File: src/rtl/fetch_stage.sv
// Instruction fetch stage: PC register, single-outstanding word fetch and a one-entry skid
// buffer feeding decode. Redirects flush buffered words and drop an in-flight fetch.
module fetch_stage #(
   parameter logic [31:0] RESET_PC = 32'h0000_1000
) (
   input  logic        clk,
   input  logic        reset,
   output logic        imem_req,
   output logic [31:0] imem_addr,
   input  logic        imem_ready,
   input  logic        imem_rvalid,
   input  logic [31:0] imem_rdata,
   input  logic        redirect,
   input  logic [31:0] redirect_pc,
   input  logic        stallD,
   output logic        validD,
   output logic [31:0] instrD,
   output logic [31:0] pcD
);

   localparam logic [1:0]  StReq  = 2'd0;
   localparam logic [1:0]  StWait = 2'd1;
   localparam logic [1:0]  StDrop = 2'd2;
   localparam logic [31:0] Nop    = 32'h0000_0013;

   logic [1:0]  state_q, state_d;
   logic [31:0] fetch_pc_q, fetch_pc_d;
   logic [31:0] req_pc_q, req_pc_d;
   logic        valid_q, valid_d;
   logic [31:0] instr_q, instr_d;
   logic [31:0] pc_q, pc_d;
   logic        skid_v_q, skid_v_d;
   logic [31:0] skid_instr_q, skid_instr_d;
   logic [31:0] skid_pc_q, skid_pc_d;

   logic accept;
   logic rsp_wait;
   logic consume;

   // A full skid buffer holds off new requests so it never competes with a response.
   assign imem_req  = ~reset & (state_q == StReq) & ~skid_v_q;
   assign imem_addr = fetch_pc_q;
   assign accept    = imem_req & imem_ready;
   assign rsp_wait  = (state_q == StWait) & imem_rvalid;
   assign consume   = valid_q & ~stallD;

   assign validD = valid_q;
   assign instrD = instr_q;
   assign pcD    = pc_q;

   always_comb begin
      state_d      = state_q;
      fetch_pc_d   = fetch_pc_q;
      req_pc_d     = req_pc_q;
      valid_d      = valid_q;
      instr_d      = instr_q;
      pc_d         = pc_q;
      skid_v_d     = skid_v_q;
      skid_instr_d = skid_instr_q;
      skid_pc_d    = skid_pc_q;

      case (state_q)
         StReq: begin
            if (accept) begin
               req_pc_d   = fetch_pc_q;
               fetch_pc_d = fetch_pc_q + 32'd4;
               state_d    = StWait;
            end
         end
         StWait:  if (imem_rvalid) state_d = StReq;
         StDrop:  if (imem_rvalid) state_d = StReq;
         default: state_d = StReq;
      endcase

      if (consume) begin
         if (skid_v_q) begin
            valid_d  = 1'b1;
            instr_d  = skid_instr_q;
            pc_d     = skid_pc_q;
            skid_v_d = 1'b0;
         end else begin
            valid_d = 1'b0;
         end
      end

      if (rsp_wait) begin
         if (~valid_q | ~stallD) begin
            valid_d = 1'b1;
            instr_d = imem_rdata;
            pc_d    = req_pc_q;
         end else begin
            skid_v_d     = 1'b1;
            skid_instr_d = imem_rdata;
            skid_pc_d    = req_pc_q;
         end
      end

      if (redirect) begin
         valid_d    = 1'b0;
         skid_v_d   = 1'b0;
         fetch_pc_d = redirect_pc & ~32'd3;
         // Any fetch still owed by memory must be swallowed before refetching.
         if (((state_q == StWait) && !imem_rvalid) || ((state_q == StReq) && accept) ||
             ((state_q == StDrop) && !imem_rvalid)) begin
            state_d = StDrop;
         end else begin
            state_d = StReq;
         end
      end
   end

   always_ff @(posedge clk) begin
      if (reset) begin
         state_q      <= StReq;
         fetch_pc_q   <= RESET_PC;
         req_pc_q     <= RESET_PC;
         valid_q      <= 1'b0;
         instr_q      <= Nop;
         pc_q         <= 32'h0;
         skid_v_q     <= 1'b0;
         skid_instr_q <= Nop;
         skid_pc_q    <= 32'h0;
      end else begin
         state_q      <= state_d;
         fetch_pc_q   <= fetch_pc_d;
         req_pc_q     <= req_pc_d;
         valid_q      <= valid_d;
         instr_q      <= instr_d;
         pc_q         <= pc_d;
         skid_v_q     <= skid_v_d;
         skid_instr_q <= skid_instr_d;
         skid_pc_q    <= skid_pc_d;
      end
   end

endmodule

File: config.mk
export PLATFORM = asap7
export DESIGN_NAME = fetch_stage
export DESIGN_NICKNAME = d
export VERILOG_FILES = /design/src/rtl/fetch_stage.sv
export SDC_FILE = /design/constraint.sdc
export NUM_CORES = 1
export LEC_CHECK = 0
export BUFFER_PORTS_ARGS = -buffer_cell BUFx2_ASAP7_75t_R
export CORE_ASPECT_RATIO = 0.7
export CORE_MARGIN = 1
export CORE_UTILIZATION = 25
export CORNER = BC
export CTS_CLUSTER_SIZE = 25
export DETAILED_ROUTE_END_ITERATION = 16
export HOLD_SLACK_MARGIN = 15.0
export PLACE_DENSITY_LB_ADDON = 0.12
export SETUP_SLACK_MARGIN = 30.0
export SYNTH_ARGS = -nofsm -noshare
export SYNTH_HDL_FRONTEND = slang
export SYNTH_SLANG_ARGS = --single-unit
File: constraint.sdc
# times in ps, capacitances in fF
create_clock -name clk -period 300 [get_ports clk]
set_input_delay 45 -clock clk [delete_from_list [all_inputs] [get_ports clk]]
set_output_delay 45 -clock clk [all_outputs]
set_load 2 [all_outputs]
Word level (Yosys, flattened, before mapping)
Cells that the tools add are included.
{ "word_totals": {"reg_bits": 196, "latch_bits": 0, "mem_bits_rw": 0, "mem_bits_ro": 0, "inputBits": 70, "output_inout_bits": 98, "word_cells": 64, "memories": 0} }
{ "op_classes": {"n_addsub": 1, "mul": 0, "div_mod_pow": 0, "magnitude_cmp": 0, "n_eq_ne": 4, "n_shift": 0, "muxes": 23, "bitwise_logic": 11, "n_reduce_logical": 15} }
{ "op_table": {"columns": ["cell", "n"], "rows": [
  ["$mux 32", 11],
  ["$add 32x3->32 const B", 1],
  ["$mux 2", 4],
  ["$reduce_and 2->1", 4],
  ["$mux 1", 7],
  ["$and 1x1->1", 5],
  ["$not 1->1", 5],
  ["$pmux 2 s2", 1],
  ["$reduce_bool 2->1", 2],
  ["$reduce_or 2->1", 2],
  ["$logic_and 1x1->1", 3],
  ["$ne 3x1->1 const B", 1],
  ["$ne 3x3->1 const B", 1],
  ["$eq 2x1->1 const B", 1],
  ["$eq 2x2->1 const B", 1],
  ["$logic_not 2->1", 1],
  ["$logic_or 1x1->1", 2],
  ["$logic_not 1->1", 1],
  ["$or 1x1->1", 1]
]} }

Logic depth before layout (Yosys ltp)
Gate-level depths: netlist of run 1.
{ "logic_depth": {"depth_word": 9, "ltp_mapped": 7, "depth_no_buf": 5} }

Worst setup path before layout of run 1
Ideal clock, no wire load.
{ "synth_timing": {"path_type": "register -> register", "from": "register fetch_pc_q[2] (netlist: imem_addr[2])", "to": "register fetch_pc_q[19] (netlist: imem_addr[19])", "setup_time_ps": 15.4, "t_arrival_ps": 213.4, "t_required_ps": 284.6, "path_slack_ps": 71.2, "path_stages_with_launch": 8, "path_buffers": 2, "period_less_slack_ps": 228.8, "path_cell_list": "DFFHQNx1 OR5x1 OR4x1 BUFx6f BUFx3 OR4x1 NAND2x1 AO32x1"} }
{ "synth_via": {"elab_chain_cells": 4} }
{ "synth_rtl": {"columns": ["item", "line", "rtl"], "rows": [
  ["start, declared", "27", "logic [31:0] fetch_pc_q, fetch_pc_d;"],
  ["start signal, assigned", "125", "fetch_pc_q <= fetch_pc_d;"],
  ["$add 32x3->32", "66", "fetch_pc_d = fetch_pc_q + 32'd4;"],
  ["$mux 32", "64", "if (accept) begin"],
  ["$mux 32", "62", "case (state_q)"],
  ["$mux 32", "98", "if (redirect) begin"]
]} }
No other way between the ends. The select of a mux whose other input is x is not followed.
A chain may end at the register's enable or synchronous reset.

Worst setup path after layout of run 1
{ "layout_timing": {"from": "register fetch_pc_q[3] (netlist: imem_addr[3])", "to": "register fetch_pc_q[19] (netlist: imem_addr[19])"} }
The elaborated chain is that of the path after synthesis.

==> metrics.md, run 1 <==
| Metric | Value |
|---|---|
| Port Buffers | `~160` |
| Post-synthesis cell type count | `29` |
| Share of cells above drive strength 1 | `48.7%` |
| Overflow after GRT | `0` |
| Worst VDD drop | `roughly 5.2 mV` |
| Syn avg cell area | `0.124 um^2` |
| Synth Instances | `1073` |
| M4 usage | `around 2.2%` |
| Rows | `slightly above 70` |
| Setup TNS | `0 ps` |
| M3 Use GR | `roughly 11%` |
| R2r startpoint | `imem_addr[3]` |
| Final clock skew | `about 5.2 ps` |
| Min setup slack post-route | `~50 ps` |
| CTS tree | `done` |
| Number of synthesized register bits | `between 150 and 200` |
| Top cells by area, synth | `DFFHQNx1, OA211x2, NAND2x1` |
| RSZ-0062 raised after global routing | `false` |
| Worst-path maximum fanout | `10` |
| Worst Path Required | `around 350 ps` |
| Max-Cap Viols | `0` |
| DRC viols | `0` |
| Antenna viol nets, final | `0` |
| Hold Startpoint | `redirect_pc[10]` |
| Min-delay worst type | `input port to flop` |
| Nets | `around 1300` |
| Non-Filler Instances | `1450` |
| Top-area cell type share of the netlist area | `41.8%` |
| CORE AREA | `~530 um^2` |
| H-tree levels | `4` |
| Critical path startpoint | `imem_addr[3]` |
| Router iterations before antenna repair | `4` |
| Top_reg_cell synth | `DFFHQNx1` |
| Routed vias/inst | `~6.7` |
| Cts bufs inserted | `17` |
| WS Path Type | `flop to flop` |
| Clock Root Buffer | `BUFx8` |
| Via count | `just under 10000` |
| Vias in the first global route | `roughly 9000` |
| Peak Freq | `4000 MHz` |
| Initial core utilization | `between 20% and 30%` |
| Register clock-pin slew on the reported worst setup and hold paths | `~11 ps` |
| Worst-margin pin slew | `between 150 and 200 ps` |
| Clock sinks | `190` |
| Synth warn | `1` |
| Routed WL per cell | `2.37 um` |
| Dpl cells | `1351` |
| Final RePlAce weighted congestion | `0.530` |
| Crit path DAT | `a little over 300 ps` |
| Final Hold Fails | `0` |
| DRT iter0 DRCs | `between 200 and 300` |
| Largest net degree at the start of global routing | `69` |
| P&R area growth vs syn | `19.1%` |
| Register area share after synthesis | `approximately two fifths` |
| Clock Path Buffers | `2` |
| Post-Place Setup Slack | `46.3 ps` |
| Most used routing layer | `M2` |
| Mapped cell area | `around 130 um^2` |
| Asr flop ratio synth | `0%` |
| Worst relative slew slack | `between 40 and 50%` |
| Post-layout min period | `250 ps` |
| Wire length of the first global-routing pass | `around 5 mm` |
| Final WL | `roughly 3.4 mm` |
| GRT Util Overall | `between 6 and 7%` |
| Worst Setup Start Kind | `flop` |
| Status | `completed` |
| Leak Pwr | `between 0.1 and 0.15 uW` |
| Fin crit share | `a little over four fifths` |
| CP Capture Type | `flop` |
| Area leader, netlist | `DFFHQNx1` |
| Die area | `between 600 and 700 um^2` |
| Die W | `about 30 um` |
| Diodes inserted | `0` |
| Routing usage on M2 | `around 18%` |
| Slew Limit Fails | `0` |
| Die Height | `approximately 21 um` |
| I/O pin cnt | `around 170` |
| Power per cell area | `approximately 14000 nW/um^2` |
| Worst-skew pair later-pin latency | `62 ps` |
| Setup violators final | `0` |
| Dpl hpwl | `around 2.4 mm` |
==> cell usage after synthesis, types with 7 or more instances <==
master,n
OR2x2,38
OR3x1,20
INVx1,166
OA21x2,82
DFFHQNx1,190
XNOR2x2,8
OR5x1,8
OR4x1,11
AO32x1,15
BUFx2,86
AO22x1,7
AO21x1,29
AND3x1,11
NOR2x1,44
AND2x2,46
OA211x2,152
NAND2x1,131
==> cells in the final DEF, fill, tap and decap left out, types with 3 or more instances in the layout <==
master	instances
BUFx2	236
DFFHQNx1	190
INVx1	165
OA211x2	152
NAND2x1	131
OA21x2	82
AND2x2	46
NOR2x1	44
OR2x2	38
AO21x1	28
OR3x1	19
BUFx16f	16
AO32x1	15
BUFx3	15
AND3x1	10
OR4x1	10
BUFx6f	9
OR5x1	8
XNOR2x2	8
AO22x1	7
OAI21x1	6
AOI21x1	4
INVx3	3
AND4x1	3
AO221x1	3
OAI22x1	3
BUFx4f	3
BUFx12	3
==> layer usage <==
layer  up-vias  routed length [um]
M3         376                1390
M4         143                 187
M1        3946                   -
M7           -                   0
M2        5298                1750
M6           0                   0
M5           0                 106
==> logic make-up (layout without fill, tap and decap cells) <==
kind of cell,count (synthesis),in the layout,synth area share (%)
compound gates,304,304,25.5
simple gates,316,316,21.3
other cells,1,2,0.0330
xor+xnor,8,8,0.967
buf+inv,254,452,10.4
flops,190,190,41.8
==> critical path, stage by stage (launching register included) <==
cell	delay [ps]
DFFHQNx1	47
OR5x1	47
OR4x1	53
BUFx3	31
OR4x1	31
NAND2x1	9
AO32x1	19
==> power breakdown <==
group | switching, uW | internal (uW)
clock | 400 | 626
combinational | 102 | 108
sequential | 35.1 | 990
==> area by class of cell <==
class / instances / area [um^2]
fill: 2625 / 369
clock inverter: 3 / 0.248
clock buffer: 28 / 6.72
tap: 178 / 5.19
inverter: 166 / 7.29
multi-input combinational: 628 / 63.5
sequential: 190 / 55.4
timing repair buffer: 255 / 19.5
tie: 2 / 0.0875
==> per-stage QoR <==
step | power, uW | hold slack, ps | cell area [um^2] | utilization, %
3_5_place_dp | 1250 | 40.9 | 146 | 27.7
3_3_place_gp | 1250 | 40.5 | 146 | 27.7
4_1_cts | 2290 | 15.6 | 158 | 30.0
2_1_floorplan | 1190 | 41.1 | 133 | -
5_1_grt | 2320 | 16.9 | 158 | 30.0
6_report | 2260 | 20.1 | 158 | 30.0
==> worst paths after layout <==
kind / to / slack, ps / depth (start not counted)
setup reg to reg: imem_addr[19] / 50 / 6
hold / removal: imem_addr[10] / 20 / 4
hold reg to reg: pcD[0] / 41 / 2
setup / recovery: imem_addr[19] / 50 / 6
==> sequential cells by signal, summed over array words and instances (netlist names) <==
signal,count
pcD,32
skid_instr_q,32
req_pc_q,30
skid_v_q,1
imem_addr,30
skid_pc_q,30
instrD,32
state_q,2
validD,1
==> what timing repair did <==
item                                   4_1_cts  5_1_grt
hold buffers                                68        0
gates resized for setup                      0        0
endpoints found under the hold margin       66        0
setup buffers                                0        0
Note: power is estimated with default switching activity, not from simulation.
==> inputs of run 2 (changes only) <==
==> constraint.sdc (replaced) <==
# times in ps, capacitances in fF
create_clock -name clk -period 232 [get_ports clk]
set_input_delay 34.8 -clock clk [delete_from_list [all_inputs] [get_ports clk]]
set_output_delay 34.8 -clock clk [all_outputs]
set_load 2 [all_outputs]
==> metrics.md, run 2 (same netlist as run 1, synthesis figures left out) <==
| Metric | Value |
|---|---|
| Critical-path top delay cell | `DFFHQNx1` |
| Worst Setup Start Kind | `flop` |
| DRC viols | `0` |
| Worst relative slew slack | `about two thirds` |
| Post-Place Setup Slack | `15.7 ps` |
| Diodes inserted | `0` |
| Cell area after placement | `between 100 and 150 um^2` |
| I/O pin cnt | `around 170` |
| Worst-skew pair later-pin latency | `63 ps` |
| Min setup slack post-route | `20.9 ps` |
| WS Path Type | `flop to flop` |
| Power per cell area | `17700 nW/um^2` |
| Setup violators final | `0` |
| CTS tree | `done` |
| Leak Pwr | `~0.13 uW` |
| Max-Cap Viols | `0` |
| Max incr delay on CP | `between 40 and 50 ps` |
| GRT Util Overall | `about 7%` |
| Vias in the first global route | `roughly 9600` |
| Router iterations before antenna repair | `4` |
| Final clock skew | `7.06 ps` |
| RSZ-0062 raised after global routing | `true` |
| Share of cells above drive strength 1 | `55.0%` |
| Largest net degree at the start of global routing | `62` |
| Rows | `around 70` |
| Nets | `between 1000 and 1500` |
| Post-Route Utilization | `about a third` |
| Die area | `628 um^2` |
| Crit path DAT | `262 ps` |
| CP cell instances | `BUFx3, NAND2x2, OR4x2, BUFx6f, OR3x1, XNOR2x2, AO21x1` |
| Dpl hpwl | `between 2 and 2.5 mm` |
| Fin crit share | `91.0%` |
| Final WL | `roughly 3.8 mm` |
| Via count | `10445` |
| CORE AREA | `527 um^2` |
| Clock Root Buffer | `BUFx8` |
| Most frequent cells in the layout | `BUFx2, DFFHQNx1, INVx1` |
| DRT iter0 DRCs | `214` |
| H-tree levels | `4` |
| Final Hold Fails | `0` |
| Register clock-pin slew on the reported worst setup and hold paths | `around 13 ps` |
| Most common cell after layout, fill and taps aside | `BUFx2` |
| Routed vias/inst | `~6.6` |
| Antenna viol nets, final | `0` |
| Initial core utilization | `roughly 25%` |
| CP Capture Type | `flop` |
| Setup TNS | `0 ps` |
| Clock Path Buffers | `2` |
| P&R area growth vs syn | `32.2%` |
| Peak Freq | `4740 MHz` |
| Overflow after GRT | `0` |
| Die Height | `~21 um` |
| Die W | `a little under 30 um` |
| Status | `completed` |
| Cts bufs inserted | `17` |
| Post-layout min period | `roughly 210 ps` |
| Routed WL per cell | `around 2.4 um` |
| Wire length of the first global-routing pass | `around 5.4 mm` |
| Final instance area | `around 180 um^2` |
| Final RePlAce weighted congestion | `0.539` |
| Worst Path Required | `approximately 280 ps` |
| Clock sinks | `between 150 and 200` |
| Worst-margin pin slew | `107 ps` |
| Worst VDD drop | `about 8.5 mV` |
| Slew Limit Fails | `0` |
| Min-delay worst type | `input port to flop` |
| Worst-path maximum fanout | `7` |
| Port Buffers | `between 150 and 200` |
run 2: metal layers:
metal  share of wire (%)  routed length (um)  global-route usage (%)
M7                     0                   0                       0
M6                     0                   0                       0
M5                   2.6                  97                    1.51
M4                   5.9                 222                    2.36
M3                    42                1590                    11.8
M2                    49                1870                    18.7
run 2: area by class of cell:
class / count / area, um^2
fill: 2646 / 352
clock buffer: 21 / 6.53
inverter: 166 / 7.29
sequential: 190 / 55.4
tap: 178 / 5.19
timing repair buffer: 396 / 35.2
multi-input combinational: 628 / 64.4
clock inverter: 11 / 1.14
tie: 2 / 0.0875
run 2: timing repair:
item	in CTS	in global routing
setup endpoints to repair	96	150
setup buffers	8	22
endpoints found under the hold margin	98	0
pin swaps	11	85
hold buffers	136	0
gates resized for setup	23	69
gates cloned	3	15
run 2: final timing paths:
path	cells after the start	slack, ps	startpoint	end
hold / removal	4	19	redirect_pc[7]	imem_addr[7]
setup reg to reg	7	21	state_q[1]	imem_addr[10]
hold reg to reg	2	42	pcD[0]	pcD[0]
setup / recovery	7	21	state_q[1]	imem_addr[10]
run 2: report_power, final:
group | internal, uW | total [uW] | leakage [uW] | switching (uW)
logic | 191 | 347 | 0.0932 | 156
clock network | 849 | 1440 | 0.00751 | 591
registers | 1280 | 1320 | 0.0310 | 41.2
run 2: per-stage QoR:
| stage | hold slack [ps] | power, uW | instances |
|---|---|---|---|
| floorplan | 39.0 | 1530 | 1074 |
| global placement | 41.2 | 1620 | 1376 |
| detailed placement | 41.5 | 1620 | 1376 |
| CTS | 15.1 | 3110 | 1555 |
| global route | 16.6 | 3180 | 1592 |
| finish | 19.2 | 3110 | 1592 |
run 2: worst max-delay path: cells and delay by family (launching register included):
kind	cells	cell delay [ps]
and+or+nand+nor	3	72
buffers and inverters	2	41
DFF	1	47
xor gates and xnor gates	1	21
AOI/OAI and AO/OA	1	13
==> inputs of run 3 (changes only) <==
--- a/config.mk
+++ b/config.mk
@@ -5,6 +5,7 @@
 export SDC_FILE = /design/constraint.sdc
 export NUM_CORES = 1
 export LEC_CHECK = 0
+export ABC_CLOCK_PERIOD_IN_PS = 220
 export BUFFER_PORTS_ARGS = -buffer_cell BUFx2_ASAP7_75t_R
 export CORE_ASPECT_RATIO = 0.7
 export CORE_MARGIN = 1
==> constraint.sdc (replaced) <==
# times in ps, capacitances in fF
create_clock -name clk -period 220 [get_ports clk]
set_input_delay 33 -clock clk [delete_from_list [all_inputs] [get_ports clk]]
set_output_delay 33 -clock clk [all_outputs]
set_load 2 [all_outputs]
==> metrics.md, run 3 (same netlist as run 1, synthesis figures left out) <==
| Metric | Value |
|---|---|
| DRT iter0 DRCs | `310` |
| Router iterations before antenna repair | `4` |
| GRT Util Overall | `7.47%` |
| Peak Freq | `approximately 4700 MHz` |
| Fill count | `between 2000 and 3000` |
| Worst Path Required | `around 270 ps` |
| RSZ-0062 raised after global routing | `true` |
| Worst-skew pair later-pin latency | `between 60 and 70 ps` |
| Initial core utilization | `25.2%` |
| Port Buffers | `163` |
| CP Capture Type | `flop` |
| Leak Pwr | `around 0.14 uW` |
| WS Path Type | `flop to flop` |
| Min setup slack post-route | `8.46 ps` |
| Final instance area | `between 150 and 200 um^2` |
| Share of cells above drive strength 1 | `around three fifths` |
| Via count | `10840` |
| Register-to-Register Path Depth | `8` |
| Clock Root Buffer | `BUFx8` |
| Most frequent cells in the layout | `BUFx2, DFFHQNx1, INVx1, OA211x2, NAND2x1` |
| I/O pin cnt | `168` |
| Dpl hpwl | `between 2 and 2.5 mm` |
| Slew Limit Fails | `0` |
| Clock Path Buffers | `2` |
| Overflow after GRT | `0` |
| Die Height | `21.3 um` |
| Final clock skew | `between 7 and 8 ps` |
| Rows | `71` |
| Post-layout min period | `between 200 and 250 ps` |
| H-tree levels | `4` |
| Min Hold Slack | `17.3 ps` |
| Routed vias/inst | `between 6 and 7` |
| Worst-margin pin slew | `between 100 and 150 ps` |
| Final WL | `3.94 mm` |
| Wire length of the first global-routing pass | `between 5 and 6 mm` |
| Worst hold endpoint | `imem_addr[29]` |
| R2R Setup Slk | `approximately 8.5 ps` |
| Routed WL per cell | `approximately 2.4 um` |
| Hold Startpoint | `reset` |
| Cts bufs inserted | `17` |
| Final Hold Fails | `0` |
| Die W | `roughly 30 um` |
| Setup violators final | `0` |
| Crit path DAT | `approximately 260 ps` |
| Most common cell after layout, fill and taps aside | `BUFx2` |
| Register clock-pin slew on the reported worst setup and hold paths | `~13 ps` |
| Worst Setup Start Kind | `flop` |
| Antenna viol nets, final | `0` |
| Worst VDD drop | `approximately 8 mV` |
| Nets | `~1500` |
| P&R area growth vs syn | `37.1%` |
| Largest net degree at the start of global routing | `75` |
| Min-delay worst type | `input port to flop` |
| Worst relative slew slack | `~67%` |
| Vias in the first global route | `between 9000 and 10000` |
| Status | `completed` |
| Fin crit share | `96.2%` |
| R2r startpoint | `state_q[1]` |
| Clock sinks | `190` |
| DRC viols | `0` |
| Final RePlAce weighted congestion | `0.522` |
| CTS tree | `done` |
| Post-Place Setup Slack | `9.07 ps` |
| Total power | `roughly 3300 uW` |
| Reg2reg end | `imem_addr[10]` |
| Cell area after placement | `roughly 150 um^2` |
| Setup TNS | `0 ps` |
| Diodes inserted | `0` |
| Max-Cap Viols | `0` |
| CORE AREA | `527 um^2` |
| Power per cell area | `roughly 18000 nW/um^2` |
| Worst-path maximum fanout | `5` |
| Hold depth | `4` |
| Die area | `between 600 and 700 um^2` |
## run 3: cell types whose count changed in the layout (fill, tap and decap cells not counted), sizes merged
| cell | change |
|---|---|
| AND3 | +1 |
| BUF | +53 |
| INV | -6 |
| AO21 | +1 |
## run 3: final cells by class
cell class              count  area [um^2]  area share (%)
multi-input cells         630         66.6            36.6
flip-flops and latches    190         55.5            30.5
repair buffers            445         39.5            21.7
inverters                 166         7.48            4.11
clock buffers              25         7.03            3.86
well taps                 178         5.19            2.85
clock inverters             5        0.467           0.257
tie cells                   2       0.0875          0.0481
## run 3: worst max-delay path by stage
stage,depth (start not counted),slack (ps),to,start
2_1_floorplan,6,-6,imem_addr[21],imem_addr[2]
3_3_place_gp,6,9,imem_addr[31],imem_addr[6]
5_1_grt,8,7,imem_addr[10],state_q[1]
4_1_cts,6,12,imem_addr[19],imem_addr[6]
6_report,8,8,imem_addr[10],state_q[1]
3_5_place_dp,6,9,imem_addr[31],imem_addr[6]
## run 3: layer usage
metal,vias to the layer above,GRT usage [%],routed length [um]
M1,4332,-,-
M2,5895,19.9,1920
M3,472,12.9,1680
M4,141,2.33,242
M5,0,1.61,104
M6,0,0,0
M7,-,0,0
## run 3: worst max-delay path, cell delays in order, from the launching register on
cell and delay, ps:
DFFHQNx2 51, BUFx6f 16, NAND2x2 5, OR4x2 37, BUFx6f 17, BUFx6f 14
OR3x1 20, XNOR2x2 21, AO21x1 14
## run 3: report_power, final
group          total (uW)  internal, uW  switching [uW]
registers            1400          1350            45.9
clock network        1490           925             569
logic                 400           222             177
## run 3: through the flow
step,utilization (%),instances
global placement,28.3,1380
detailed placement,28.3,1380
finish,34.5,1641
global route,34.5,1641
floorplan,-,1074
CTS,33.2,1601
## run 3: repair_timing
| action | 4_1_cts | 5_1_grt |
|---|---|---|
| endpoints found under the setup margin | 183 | 178 |
| gates cloned | 21 | 8 |
| pin swaps | 74 | 85 |
| resized for setup | 100 | 75 |
| endpoints found under the hold margin | 98 | 6 |
| hold buffers | 141 | 8 |
| setup buffers | 29 | 24 |
